===== src/rtl/timer_text_writer.sv =====
// timer_text_writer: owns the write port of the character RAM. After reset it
// fills every screen cell with a space, then keeps an MM:SS elapsed-time counter
// and rewrites its five ASCII characters whenever the value changes.
module timer_text_writer #(
  parameter int unsigned TICK_DIV     = 25_000_000,
  parameter int unsigned SCREEN_CELLS = 4800,
  parameter int unsigned TEXT_ROW     = 0,
  parameter int unsigned TEXT_COL     = 36
) (
  input  logic        clock25MHz,
  input  logic        reset,
  input  logic        run,
  input  logic        timerClear,
  output logic [12:0] charRamAddrA,
  output logic [6:0]  charRamDataA,
  output logic        charRamWeA,
  output logic        busy,
  output logic [15:0] timeBcd
);

  localparam int unsigned PW = (TICK_DIV > 1) ? $clog2(TICK_DIV) : 1;
  localparam logic [PW-1:0] PRESC_MAX = PW'(TICK_DIV - 1);
  localparam logic [12:0]   ROW13     = 13'(TEXT_ROW);
  localparam logic [12:0]   BASE      = (ROW13 << 6) + (ROW13 << 4) + 13'(TEXT_COL);
  localparam logic [12:0]   CLR_LAST  = 13'(SCREEN_CELLS - 1);
  localparam logic [6:0]    ASCII_SP  = 7'h20;
  localparam logic [6:0]    ASCII_0   = 7'h30;
  localparam logic [6:0]    ASCII_COL = 7'h3A;

  typedef enum logic [1:0] {S_CLEAR, S_WRITE, S_IDLE} state_e;

  state_e      state_q, state_d;
  logic [2:0]  idx_q, idx_d;
  logic [12:0] clr_cnt_q, clr_cnt_d;
  logic [PW-1:0] presc_q, presc_d;
  logic [15:0] time_q, time_d;
  logic [15:0] snap_q, snap_d;
  logic        pending_q, pending_d;
  logic [12:0] addr_q, addr_d;
  logic [6:0]  data_q, data_d;
  logic        we_q, we_d;
  logic        busy_q, busy_d;

  logic        tick;
  logic        set_pend;
  logic        wr_first;
  logic [3:0]  s1, s10, m1, m10;

  // State and all registered outputs
  always_ff @(posedge clock25MHz or posedge reset) begin
    if (reset) begin
      state_q   <= S_CLEAR;
      idx_q     <= '0;
      clr_cnt_q <= '0;
      presc_q   <= '0;
      time_q    <= '0;
      snap_q    <= '0;
      pending_q <= 1'b0;
      addr_q    <= '0;
      data_q    <= ASCII_SP;
      we_q      <= 1'b0;
      busy_q    <= 1'b1;
    end else begin
      state_q   <= state_d;
      idx_q     <= idx_d;
      clr_cnt_q <= clr_cnt_d;
      presc_q   <= presc_d;
      time_q    <= time_d;
      snap_q    <= snap_d;
      pending_q <= pending_d;
      addr_q    <= addr_d;
      data_q    <= data_d;
      we_q      <= we_d;
      busy_q    <= busy_d;
    end
  end

  // Prescaler, saturating BCD time counter and pending-request source
  always_comb begin
    tick     = run && (presc_q == PRESC_MAX);
    presc_d  = presc_q;
    time_d   = time_q;
    set_pend = 1'b0;
    s1  = time_q[3:0];
    s10 = time_q[7:4];
    m1  = time_q[11:8];
    m10 = time_q[15:12];
    if (s1 != 4'd9) begin
      s1 = s1 + 4'd1;
    end else begin
      s1 = 4'd0;
      if (s10 != 4'd5) begin
        s10 = s10 + 4'd1;
      end else begin
        s10 = 4'd0;
        if (m1 != 4'd9) begin
          m1 = m1 + 4'd1;
        end else begin
          m1  = 4'd0;
          m10 = m10 + 4'd1;
        end
      end
    end
    if (timerClear) begin
      presc_d = '0;
    end else if (run) begin
      presc_d = tick ? '0 : presc_q + 1'b1;
    end
    if (timerClear) begin
      time_d   = '0;
      set_pend = 1'b1;
    end else if (tick && (time_q != 16'h9959)) begin
      time_d   = {m10, m1, s10, s1};
      set_pend = 1'b1;
    end
  end

  // Next-state: CLEAR sweep, 5-cell WRITE bursts, IDLE waiting on pending
  always_comb begin
    state_d   = state_q;
    idx_d     = idx_q;
    clr_cnt_d = clr_cnt_q;
    snap_d    = snap_q;
    pending_d = pending_q | set_pend;
    wr_first  = 1'b0;
    case (state_q)
      S_CLEAR: begin
        clr_cnt_d = clr_cnt_q + 13'd1;
        if (clr_cnt_q == CLR_LAST) begin
          state_d = S_WRITE;
          idx_d   = 3'd0;
        end
      end
      S_WRITE: begin
        wr_first = (idx_q == 3'd0);
        if (idx_q == 3'd4) begin
          if (pending_q || set_pend) begin
            idx_d = 3'd0;
          end else begin
            state_d = S_IDLE;
          end
        end else begin
          idx_d = idx_q + 3'd1;
        end
      end
      S_IDLE: begin
        // The IDLE edge that sees pending already emits the first character,
        // so the burst starts without a dead cycle.
        if (pending_q) begin
          wr_first = 1'b1;
          state_d  = S_WRITE;
          idx_d    = 3'd1;
        end
      end
      default: state_d = S_CLEAR;
    endcase
    if (wr_first) begin
      snap_d    = time_q;
      pending_d = set_pend;
    end
  end

  // Output: write strobe, address and character for the current cell
  always_comb begin
    we_d   = 1'b0;
    busy_d = 1'b0;
    addr_d = addr_q;
    data_d = data_q;
    case (state_q)
      S_CLEAR: begin
        we_d   = 1'b1;
        busy_d = 1'b1;
        addr_d = clr_cnt_q;
        data_d = ASCII_SP;
      end
      S_WRITE, S_IDLE: begin
        if ((state_q == S_WRITE) || pending_q) begin
          we_d   = 1'b1;
          busy_d = 1'b1;
          addr_d = BASE + {10'd0, (state_q == S_WRITE) ? idx_q : 3'd0};
          // Character 0 is emitted on the snapshot edge, so it takes the live
          // value that is being captured; the rest come from the snapshot.
          case ((state_q == S_WRITE) ? idx_q : 3'd0)
            3'd0:    data_d = ASCII_0 + {3'd0, time_q[15:12]};
            3'd1:    data_d = ASCII_0 + {3'd0, snap_q[11:8]};
            3'd2:    data_d = ASCII_COL;
            3'd3:    data_d = ASCII_0 + {3'd0, snap_q[7:4]};
            default: data_d = ASCII_0 + {3'd0, snap_q[3:0]};
          endcase
        end
      end
      default: begin
        we_d   = 1'b0;
        busy_d = 1'b1;
      end
    endcase
  end

  assign charRamAddrA = addr_q;
  assign charRamDataA = data_q;
  assign charRamWeA   = we_q;
  assign busy         = busy_q;
  assign timeBcd      = time_q;

endmodule

===== config.mk =====
export PLATFORM = asap7
export DESIGN_NAME = timer_text_writer
export DESIGN_NICKNAME = d
export VERILOG_FILES = /design/src/rtl/timer_text_writer.sv
export SDC_FILE = /design/constraint.sdc
export NUM_CORES = 1
export LEC_CHECK = 0
export ABC_AREA = 1
export BUFFER_PORTS_ARGS = -buffer_cell BUFx2_ASAP7_75t_R
export CAP_MARGIN = 20
export CORE_ASPECT_RATIO = 1.4
export CORE_MARGIN = 1
export CORE_UTILIZATION = 57
export CORNER = BC
export DETAILED_ROUTE_END_ITERATION = 8
export PLACE_DENSITY_LB_ADDON = 0.3
export SKIP_LAST_GASP = 1
export SYNTH_ARGS = -nofsm -noshare
export SYNTH_HDL_FRONTEND = slang
export SYNTH_SLANG_ARGS = --single-unit

===== constraint.sdc =====
# times in ps, capacitances in fF
create_clock -name clock25MHz -period 287 [get_ports clock25MHz]
set_input_delay 14.35 -clock clock25MHz [delete_from_list [all_inputs] [get_ports clock25MHz]]
set_output_delay 14.35 -clock clock25MHz [all_outputs]
set_load 5 [all_outputs]

Word-level counts from Yosys, hierarchy flattened
Cells that the tools add are included.

Word-level logic and storage cells: 104. Output and inout bits: 38. Bits of input ports: 4. Register bits after elaboration: 94.

Add/sub/neg operators: 12. Eq/ne operators: 21. Bitwise logic cells: 1. Muxes and demuxes: 38. Reductions and logical operators: 18.

Operator list (number): 2-to-1 mux 25 bit (3); 2-to-1 mux 4 bit (9); 2-to-1 mux 16 bit (2); adder 6 x 4 -> 7 bit, first input constant (4); case mux 7 bit (4 select lines) (1); case mux 13 bit (2 select lines) (1); adder 25 x 1 -> 25 bit, second input constant (1); equality test 25 bit, second input constant (1); adder 4 x 1 -> 4 bit, second input constant (4); != test 16 bit, second input constant (1); != test 2 bit, second input constant (8); 2-to-1 mux 3 bit (5); case mux 7 bit (2 select lines) (1); adder 13 x 1 -> 13 bit, second input constant (1); equality test 13 bit, second input constant (1); 2-to-1 mux 13 bit (1); AND reduction 4 bit (3); case mux 3 bit (3 select lines) (1); 2-to-1 mux 2 bit (4); != test 4 bit, second input constant (2); adder 6 x 3 -> 7 bit, first input constant (1); 2-to-1 mux 7 bit (1); equality test 3 x 2 -> 1 bit, second input constant (2); logical NOT 3 bit (2); 19 further kinds (30).

Longest topological paths before layout
Gate-level depths: netlist of the first run.

Depth in word-level cells: 9. Mapped depth: 11. Mapped depth without buffers: 11.

Worst setup path before layout of the first run
Ideal clock, no wire load.

Kind: reg-to-reg. Start: reg time_q[8], in the netlist timeBcd[8]. End: reg time_q[10], in the netlist timeBcd[10]. Data required time: 272.0 ps. Cell stages (with the launch flop): 12. Library setup time: 15.0 ps. Arrival time: 206.9 ps. Slack: 65.1 ps. Path buffers: 1. Path through: DFFASRHQNx1 > INVx3 > NAND2x1 > NOR2x1 > NAND2x1 > INVx1 > NAND2x1 > NAND2x1 > NOR2x1 > BUFx3 > NAND3x1 > NAND2x1.

Word-level cells in the longest chain between the ends: 6. Elaborated cells on any way between the ends: 11. Classes of those cells: 1 x add/sub; 2 x eq/ne; 5 x mux; 3 x reduce/logical.

RTL lines: start: declaration (line 36) `logic [15:0] time_q, time_d;`; start signal: assignment (line 68) `time_q <= time_d;`; adder 4 x 1 -> 4 bit / != test 4 bit (equally long branches) (line 97, 96); 2-to-1 mux 4 bit (line 96) `if (m1 != 4'd9) begin`; 2-to-1 mux 4 bit (line 92) `if (s10 != 4'd5) begin`; 2-to-1 mux 4 bit (line 88) `if (s1 != 4'd9) begin`; 2-to-1 mux 16 bit (line 112) `end else if (tick && (time_q != 16'h9959)) begin`; 2-to-1 mux 16 bit (line 109) `if (timerClear) begin`.

Several ways; a longest one is shown, not always the timed one. The select of a mux whose other input is x is not followed. A chain may end at the register's enable or synchronous reset.

Worst setup path in the final report of the first run
Start: reg presc_q[13]. End: reg time_q[10], in the netlist timeBcd[10].

Word-level cells in the longest chain between the ends: 5.

RTL lines: start: declaration (line 35) `logic [PW-1:0] presc_q, presc_d;`; start signal: assignment (line 67) `presc_q <= presc_d;`; equality test 25 bit (line 80) `tick = run && (presc_q == PRESC_MAX);`; logical AND 1 bit (line 80); logical AND 1 bit (line 112); nonzero test 2 bit (no line); AND reduction 3 bit (no line).

No other way between the ends.

==> flow_metrics.env, run 1 <==
export IMPL_synthCells=615
export IMPL_drt_drc_violations_left=0
export IMPL_hold_violations=0
export IMPL_fill_cells=745
export IMPL_power_density_nw_per_um2=15800
export IMPL_antenna_left=0
export IMPL_cts_max_path_buffers=2
export IMPL_path_class="flop to flop"
export IMPL_vias=5418
export IMPL_path_clk_slew_ps=19
export IMPL_post_cts_repair_setup_buffers=0
export IMPL_setup_violations=0
export IMPL_coreArea_um2=142
export IMPL_portBuffers=39
export IMPL_syn2layout_area_growth_pct=13.4
export IMPL_ir_drop_uv=8860
export IMPL_maxCapViolCount=0
export IMPL_hp_class="primary input to flop"
export IMPL_htree_num_levels=3
export IMPL_fin_crit_ps=256
export IMPL_cts_num_sinks=92
export IMPL_initial_utilization_pct=57.9
export IMPL_ys_ff_latch=92
export IMPL_fin_tns_setup_ps=0
export IMPL_gp_congestion=0.554
export IMPL_grt_setup_unrepaired="false"
export IMPL_rr_worst_depth=10
export IMPL_finalMaxSlewViolations=0
export IMPL_worst_slew_pin_slew_ps=139
export IMPL_path_max_fanout=8
export IMPL_max_slew_margin_rel_pct=56.5
export IMPL_regArea_um2=34.9
export IMPL_grt_use_total_pct=8.98
export IMPL_cp_start_kind="flop"
export IMPL_synth_distinct_cells=36
export IMPL_hold_depth=4
export IMPL_cts_tree="done"
export IMPL_via_per_inst=6.31
export IMPL_synth_top_area_share_pct=42.5
export IMPL_ys_top_cells_by_area="DFFASRHQNx1, NAND2x1, NOR2x1"
export IMPL_synth_seq_area_share_pct=42.5
export IMPL_grt_pass1_wl_um=2360
export IMPL_drt_iter0_drc=88
export IMPL_synthesis_area_um2=82.0
export IMPL_hpwl_um=1100
export IMPL_worstPathRequired_ps=322
export IMPL_synth_common_cells="INVx1, NAND2x1, DFFASRHQNx1, NOR2x1, AND3x1"
export IMPL_globalRouteOverflowTotal=0
export IMPL_die_y_um=16.2
export IMPL_synth_most_common_cell="INVx1"
export IMPL_p_leak_nw=43.7
export IMPL_drt_pass1_iter_count=4
export IMPL_first_global_vias=5212
export IMPL_status="complete, no violations"
export IMPL_final_period_utilization_pct=89.4
export IMPL_io_pins=42
export IMPL_n_antenna_cell=0
export IMPL_multi_input_area_um2=40.6
export IMPL_fp_dieW_um=12.1
export IMPL_finalClockSkew_ps=3.22
export IMPL_die_area_um2=197
export IMPL_cts_inserted_buffers=9
export IMPL_avgSynthCellArea_um2=0.133
export IMPL_drive_above_1_share_pct=18.3
export IMPL_final_util_pct=65.6
export IMPL_max_freq_mhz=3900
export IMPL_async_flop_share_pct=100
export IMPL_worstPathArrival_ps=292
export IMPL_grt_max_degree=42
export IMPL_yosys_warnings=1
export IMPL_cts_resized=0
export IMPL_insertion_delay_ps=48
export IMPL_yosys_area_top_type="DFFASRHQNx1"
export IMPL_ctsRootBufferMaster="BUFx4"
export IMPL_layout_nets=754
export IMPL_synth_top_flop_cell="DFFASRHQNx1"
export IMPL_wl_per_cell_um=1.64
export IMPL_cp_end_kind="flop"
export IMPL_wirelength_um=1410
export IMPL_rows=52
[final cells by class]
type / instances / area share [%]
Timing Repair Buffer: 48 / 3.87
Tie cell: 94 / 4.42
Inverter: 114 / 5.53
Sequential cell: 92 / 37.5
Multi-Input combinational cell: 391 / 43.7
Clock buffer: 12 / 1.50
Tap cell: 104 / 3.26
Clock inverter: 3 / 0.266
[critical path, cell delays in order, from the launching register on]
cell and delay [ps]:
DFFASRHQNx1 57, NOR2x1 28, NAND2x1 15, NOR2x1 12
NAND2x1 10, OAI21x1 14, NAND2x1 17, NOR2x1 32
NAND2x1 34, NAND2x1 11, NAND2x1 9
[layout by cell type (no fill, tap or decap), types with 20 or more instances in the layout]
| master | Yosys | layout |
|---|---|---|
| NAND2x1 | 101 | 101 |
| TIEHIx1 | 1 | 93 |
| AND2x2 | 22 | 22 |
| DFFASRHQNx1 | 92 | 92 |
| OAI21x1 | 27 | 27 |
| BUFx2 | 13 | 42 |
| XOR2x2 | 20 | 20 |
| AO21x1 | 29 | 29 |
| NOR2x1 | 63 | 63 |
| AND3x1 | 35 | 35 |
| INVx1 | 106 | 105 |
[sequential cells by signal, summed over array words and instances, names as in the netlist]
signal	flops
busy	1
charRamAddrA	13
charRamDataA	5
charRamWeA	1
clr_cnt_q	13
idx_q	3
pending_q	1
presc_q	25
snap_q	12
state_q	2
timeBcd	16
[report_power, final]
part	total [mW]	internal [mW]	leakage [nW]	switching [mW]
Sequential	0.560	0.475	9.73	0.0852
Clock	0.285	0.125	1.29	0.161
Combinational	0.623	0.245	32.7	0.378
[timing repair]
item / in CTS / in global routing
setup endpoints to repair: 0 / 0
hold buffers: 2 / 0
endpoints found under the hold margin: 42 / 0
[metal layers]
| metal | vias up | routed length, um | track usage, % | part of all wire, % |
|---|---|---|---|---|
| M1 | 2116 | - | - | - |
| M2 | 3026 | 498 | 19.4 | 35 |
| M3 | 236 | 779 | 19.9 | 55 |
| M4 | 40 | 95 | 1.71 | 6.8 |
| M5 | 0 | 33 | 2.58 | 2.3 |
| M6 | 0 | 0 | 0 | 0 |
| M7 | - | 0 | 0 | 0 |
[through the flow]
stage	power [mW]	setup WS, ps	instance area (um^2)	hold WS (ps)	std cells
detailed placement	1.19	34.0	91.2	38.2	841
floorplan	1.10	31.8	86.1	24.7	707
CTS	1.47	30.8	93.0	2.15	858
finish	1.47	30.5	93.0	3.95	858
global route	1.52	21.1	93.0	2.64	858
global placement	1.18	40.6	91.2	38.2	841
[path summary, 6_finish.rpt]
kind	start	to	slack [ps]
max	presc_q[13]	timeBcd[10]	31
min reg2reg	charRamAddrA[0]	charRamAddrA[0]	38
max reg2reg	presc_q[13]	timeBcd[10]	31
min	run	presc_q[15]	4
min in group asynchronous	reset	charRamDataA[4]	4
max in group asynchronous	reset	presc_q[17]	195
[cells by family (layout without fill, tap and decap cells)]
family / after synthesis / in the layout / synth area share, %
flip-flops: 92 / 92 / 42.5
AO/OA/AOI/OAI: 103 / 103 / 14.0
other: 2 / 94 / 0.107
AND/OR/NAND/NOR: 267 / 267 / 31.4
buffers and inverters: 130 / 177 / 7.87
XOR/XNOR: 21 / 21 / 4.12
Power figures use the tool's default switching activity.
==> run 2, diff against run 1 <==
--- a/config.mk
+++ b/config.mk
@@ -10,7 +10,7 @@
 export CAP_MARGIN = 20
 export CORE_ASPECT_RATIO = 1.4
 export CORE_MARGIN = 1
-export CORE_UTILIZATION = 57
+export CORE_UTILIZATION = 61
 export CORNER = BC
 export DETAILED_ROUTE_END_ITERATION = 8
 export PLACE_DENSITY_LB_ADDON = 0.3
==> flow_metrics.env, run 2 (synthesis gave the netlist of run 1 again) <==
export IMPL_antenna_left=0
export IMPL_largest_reg_flops=25
export IMPL_ctsRootBufferMaster="BUFx4"
export IMPL_setup_ws_ps=30.5
export IMPL_io_pins=42
export IMPL_cp_start_kind="flop"
export IMPL_max_freq_mhz=3900
export IMPL_cpMaxStageDelayCell="DFFASRHQNx1"
export IMPL_hpwl_um=1110
export IMPL_p_leak_nw=43.8
export IMPL_wl_per_cell_um=1.66
export IMPL_cts_tree="done"
export IMPL_drt_iter0_drc=139
export IMPL_worstPathArrival_ps=293
export IMPL_initial_utilization_pct=62.2
export IMPL_fin_tns_setup_ps=0
export IMPL_place_ws_ps=37.4
export IMPL_vias=5458
export IMPL_cts_max_path_buffers=2
export IMPL_drt_pass1_iter_count=4
export IMPL_via_per_inst=6.38
export IMPL_first_global_vias=5186
export IMPL_path_max_fanout=6
export IMPL_drt_drc_violations_left=0
export IMPL_maxCapViolCount=0
export IMPL_rows=50
export IMPL_grt_max_degree=43
export IMPL_crit_path_cell_trace="NOR2x2 > INVx1 > NOR3x1 > NAND2x1 > OAI21x1 > NAND2x1 > NOR2x1 > NAND2x1 > NAND2x1 > NAND2x1"
export IMPL_portBuffers=39
export IMPL_gp_congestion=0.576
export IMPL_final_util_pct=70.8
export IMPL_syn2layout_area_growth_pct=13.8
export IMPL_ir_drop_uv=8290
export IMPL_cp_end_kind="flop"
export IMPL_finalMaxSlewViolations=0
export IMPL_finalClockSkew_ps=4.34
export IMPL_grt_pass1_wl_um=2380
export IMPL_worstPathRequired_ps=323
export IMPL_grt_setup_unrepaired="false"
export IMPL_fin_crit_ps=257
export IMPL_cpMostUsedCell="NAND2x1"
export IMPL_n_antenna_cell=0
export IMPL_htree_num_levels=3
export IMPL_power_density_nw_per_um2=15700
export IMPL_setup_violations=0
export IMPL_cts_inserted_buffers=9
export IMPL_insertion_delay_ps=51
export IMPL_final_period_utilization_pct=89.4
export IMPL_mostFrequentLayoutCell="INVx1"
export IMPL_globalRouteOverflowTotal=0
export IMPL_wirelength_um=1420
export IMPL_max_slew_margin_rel_pct=55.9
export IMPL_grt_use_total_pct=9.82
export IMPL_hp_class="primary input to flop"
export IMPL_hold_violations=0
export IMPL_top_register="presc_q"
export IMPL_worst_slew_pin_slew_ps=141
export IMPL_status="complete, no violations"
export IMPL_die_area_um2=186
export IMPL_drive_above_1_share_pct=18.4
export IMPL_final_cell_mix="INVx1, NAND2x1, TIEHIx1, DFFASRHQNx1, NOR2x1"
export IMPL_path_clk_slew_ps=22
export IMPL_layout_nets=754
export IMPL_finalPower_mw=1.47
export IMPL_coreArea_um2=132
export IMPL_path_class="flop to flop"
export IMPL_post_cts_repair_setup_buffers=0
export IMPL_die_y_um=15.7
export IMPL_fp_dieW_um=11.8
export IMPL_cts_num_sinks=92
export IMPL_cp_slowest_stage_delay_ps=64
==> run 2: layout make-up <==
class / instances / area (um^2)
tie cells: 94 / 4.11
well taps: 100 / 2.92
flip-flops and latches: 92 / 34.9
multi-input cells: 391 / 40.6
inverters: 114 / 5.15
fillers: 711 / 38.6
clock buffers: 9 / 0.919
clock inverters: 7 / 1.14
repair buffers: 48 / 3.66
==> run 2: path summary, 6_finish.rpt <==
kind	slack (ps)	depth (start not counted)	endpoint	from
worst max register to register	30	10	timeBcd[14]	presc_q[14]
worst min-delay path	1	3	presc_q[4]	timerClear
worst max-delay path	30	10	timeBcd[14]	presc_q[14]
min in group asynchronous	7	3	clr_cnt_q[7]	reset
worst min register to register	39	1	charRamAddrA[5]	charRamAddrA[5]
max in group asynchronous	203	4	charRamDataA[3]	reset
==> run 2: stage by stage <==
step | std cells | hold slack [ps] | cell area [um^2]
after floorplan | 707 | 24.7 | 86.1
after global placement | 837 | 38.1 | 91.2
after detailed placement | 837 | 38.9 | 91.2
after CTS | 855 | 0.0539 | 93.4
after global routing | 855 | 0.447 | 93.4
final | 855 | 1.45 | 93.4
==> run 2: worst max-delay path: cells and delay by family (launching register included) <==
family / cells / cell delay [ps]
AO/OA/AOI/OAI: 1 / 14
buffers and inverters: 1 / 13
AND/OR/NAND/NOR: 8 / 148
flip-flops: 1 / 64
==> run 2: report_power, final <==
group,leakage (nW),total (mW),switching (mW),internal (mW)
Sequential,9.73,0.561,0.0870,0.474
Combinational,32.8,0.623,0.377,0.246
Clock,1.25,0.284,0.189,0.0957
Total,43.8,1.47,0.652,0.816
==> run 2: layer usage <==
layer / vias to the layer above / global-route usage, % / wire length [um]
M1: 2118 / - / -
M4: 37 / 1.84 / 119
M5: 0 / 2.95 / 37
M2: 3018 / 20.6 / 473
M7: - / 0 / 0
M3: 285 / 22.1 / 787
M6: 0 / 0 / 0
==> run 2: repair_timing <==
item / 4_1_cts / 5_1_grt
hold buffers: 2 / 0
hold endpoints to repair: 43 / 0
resized for setup: 0 / 0
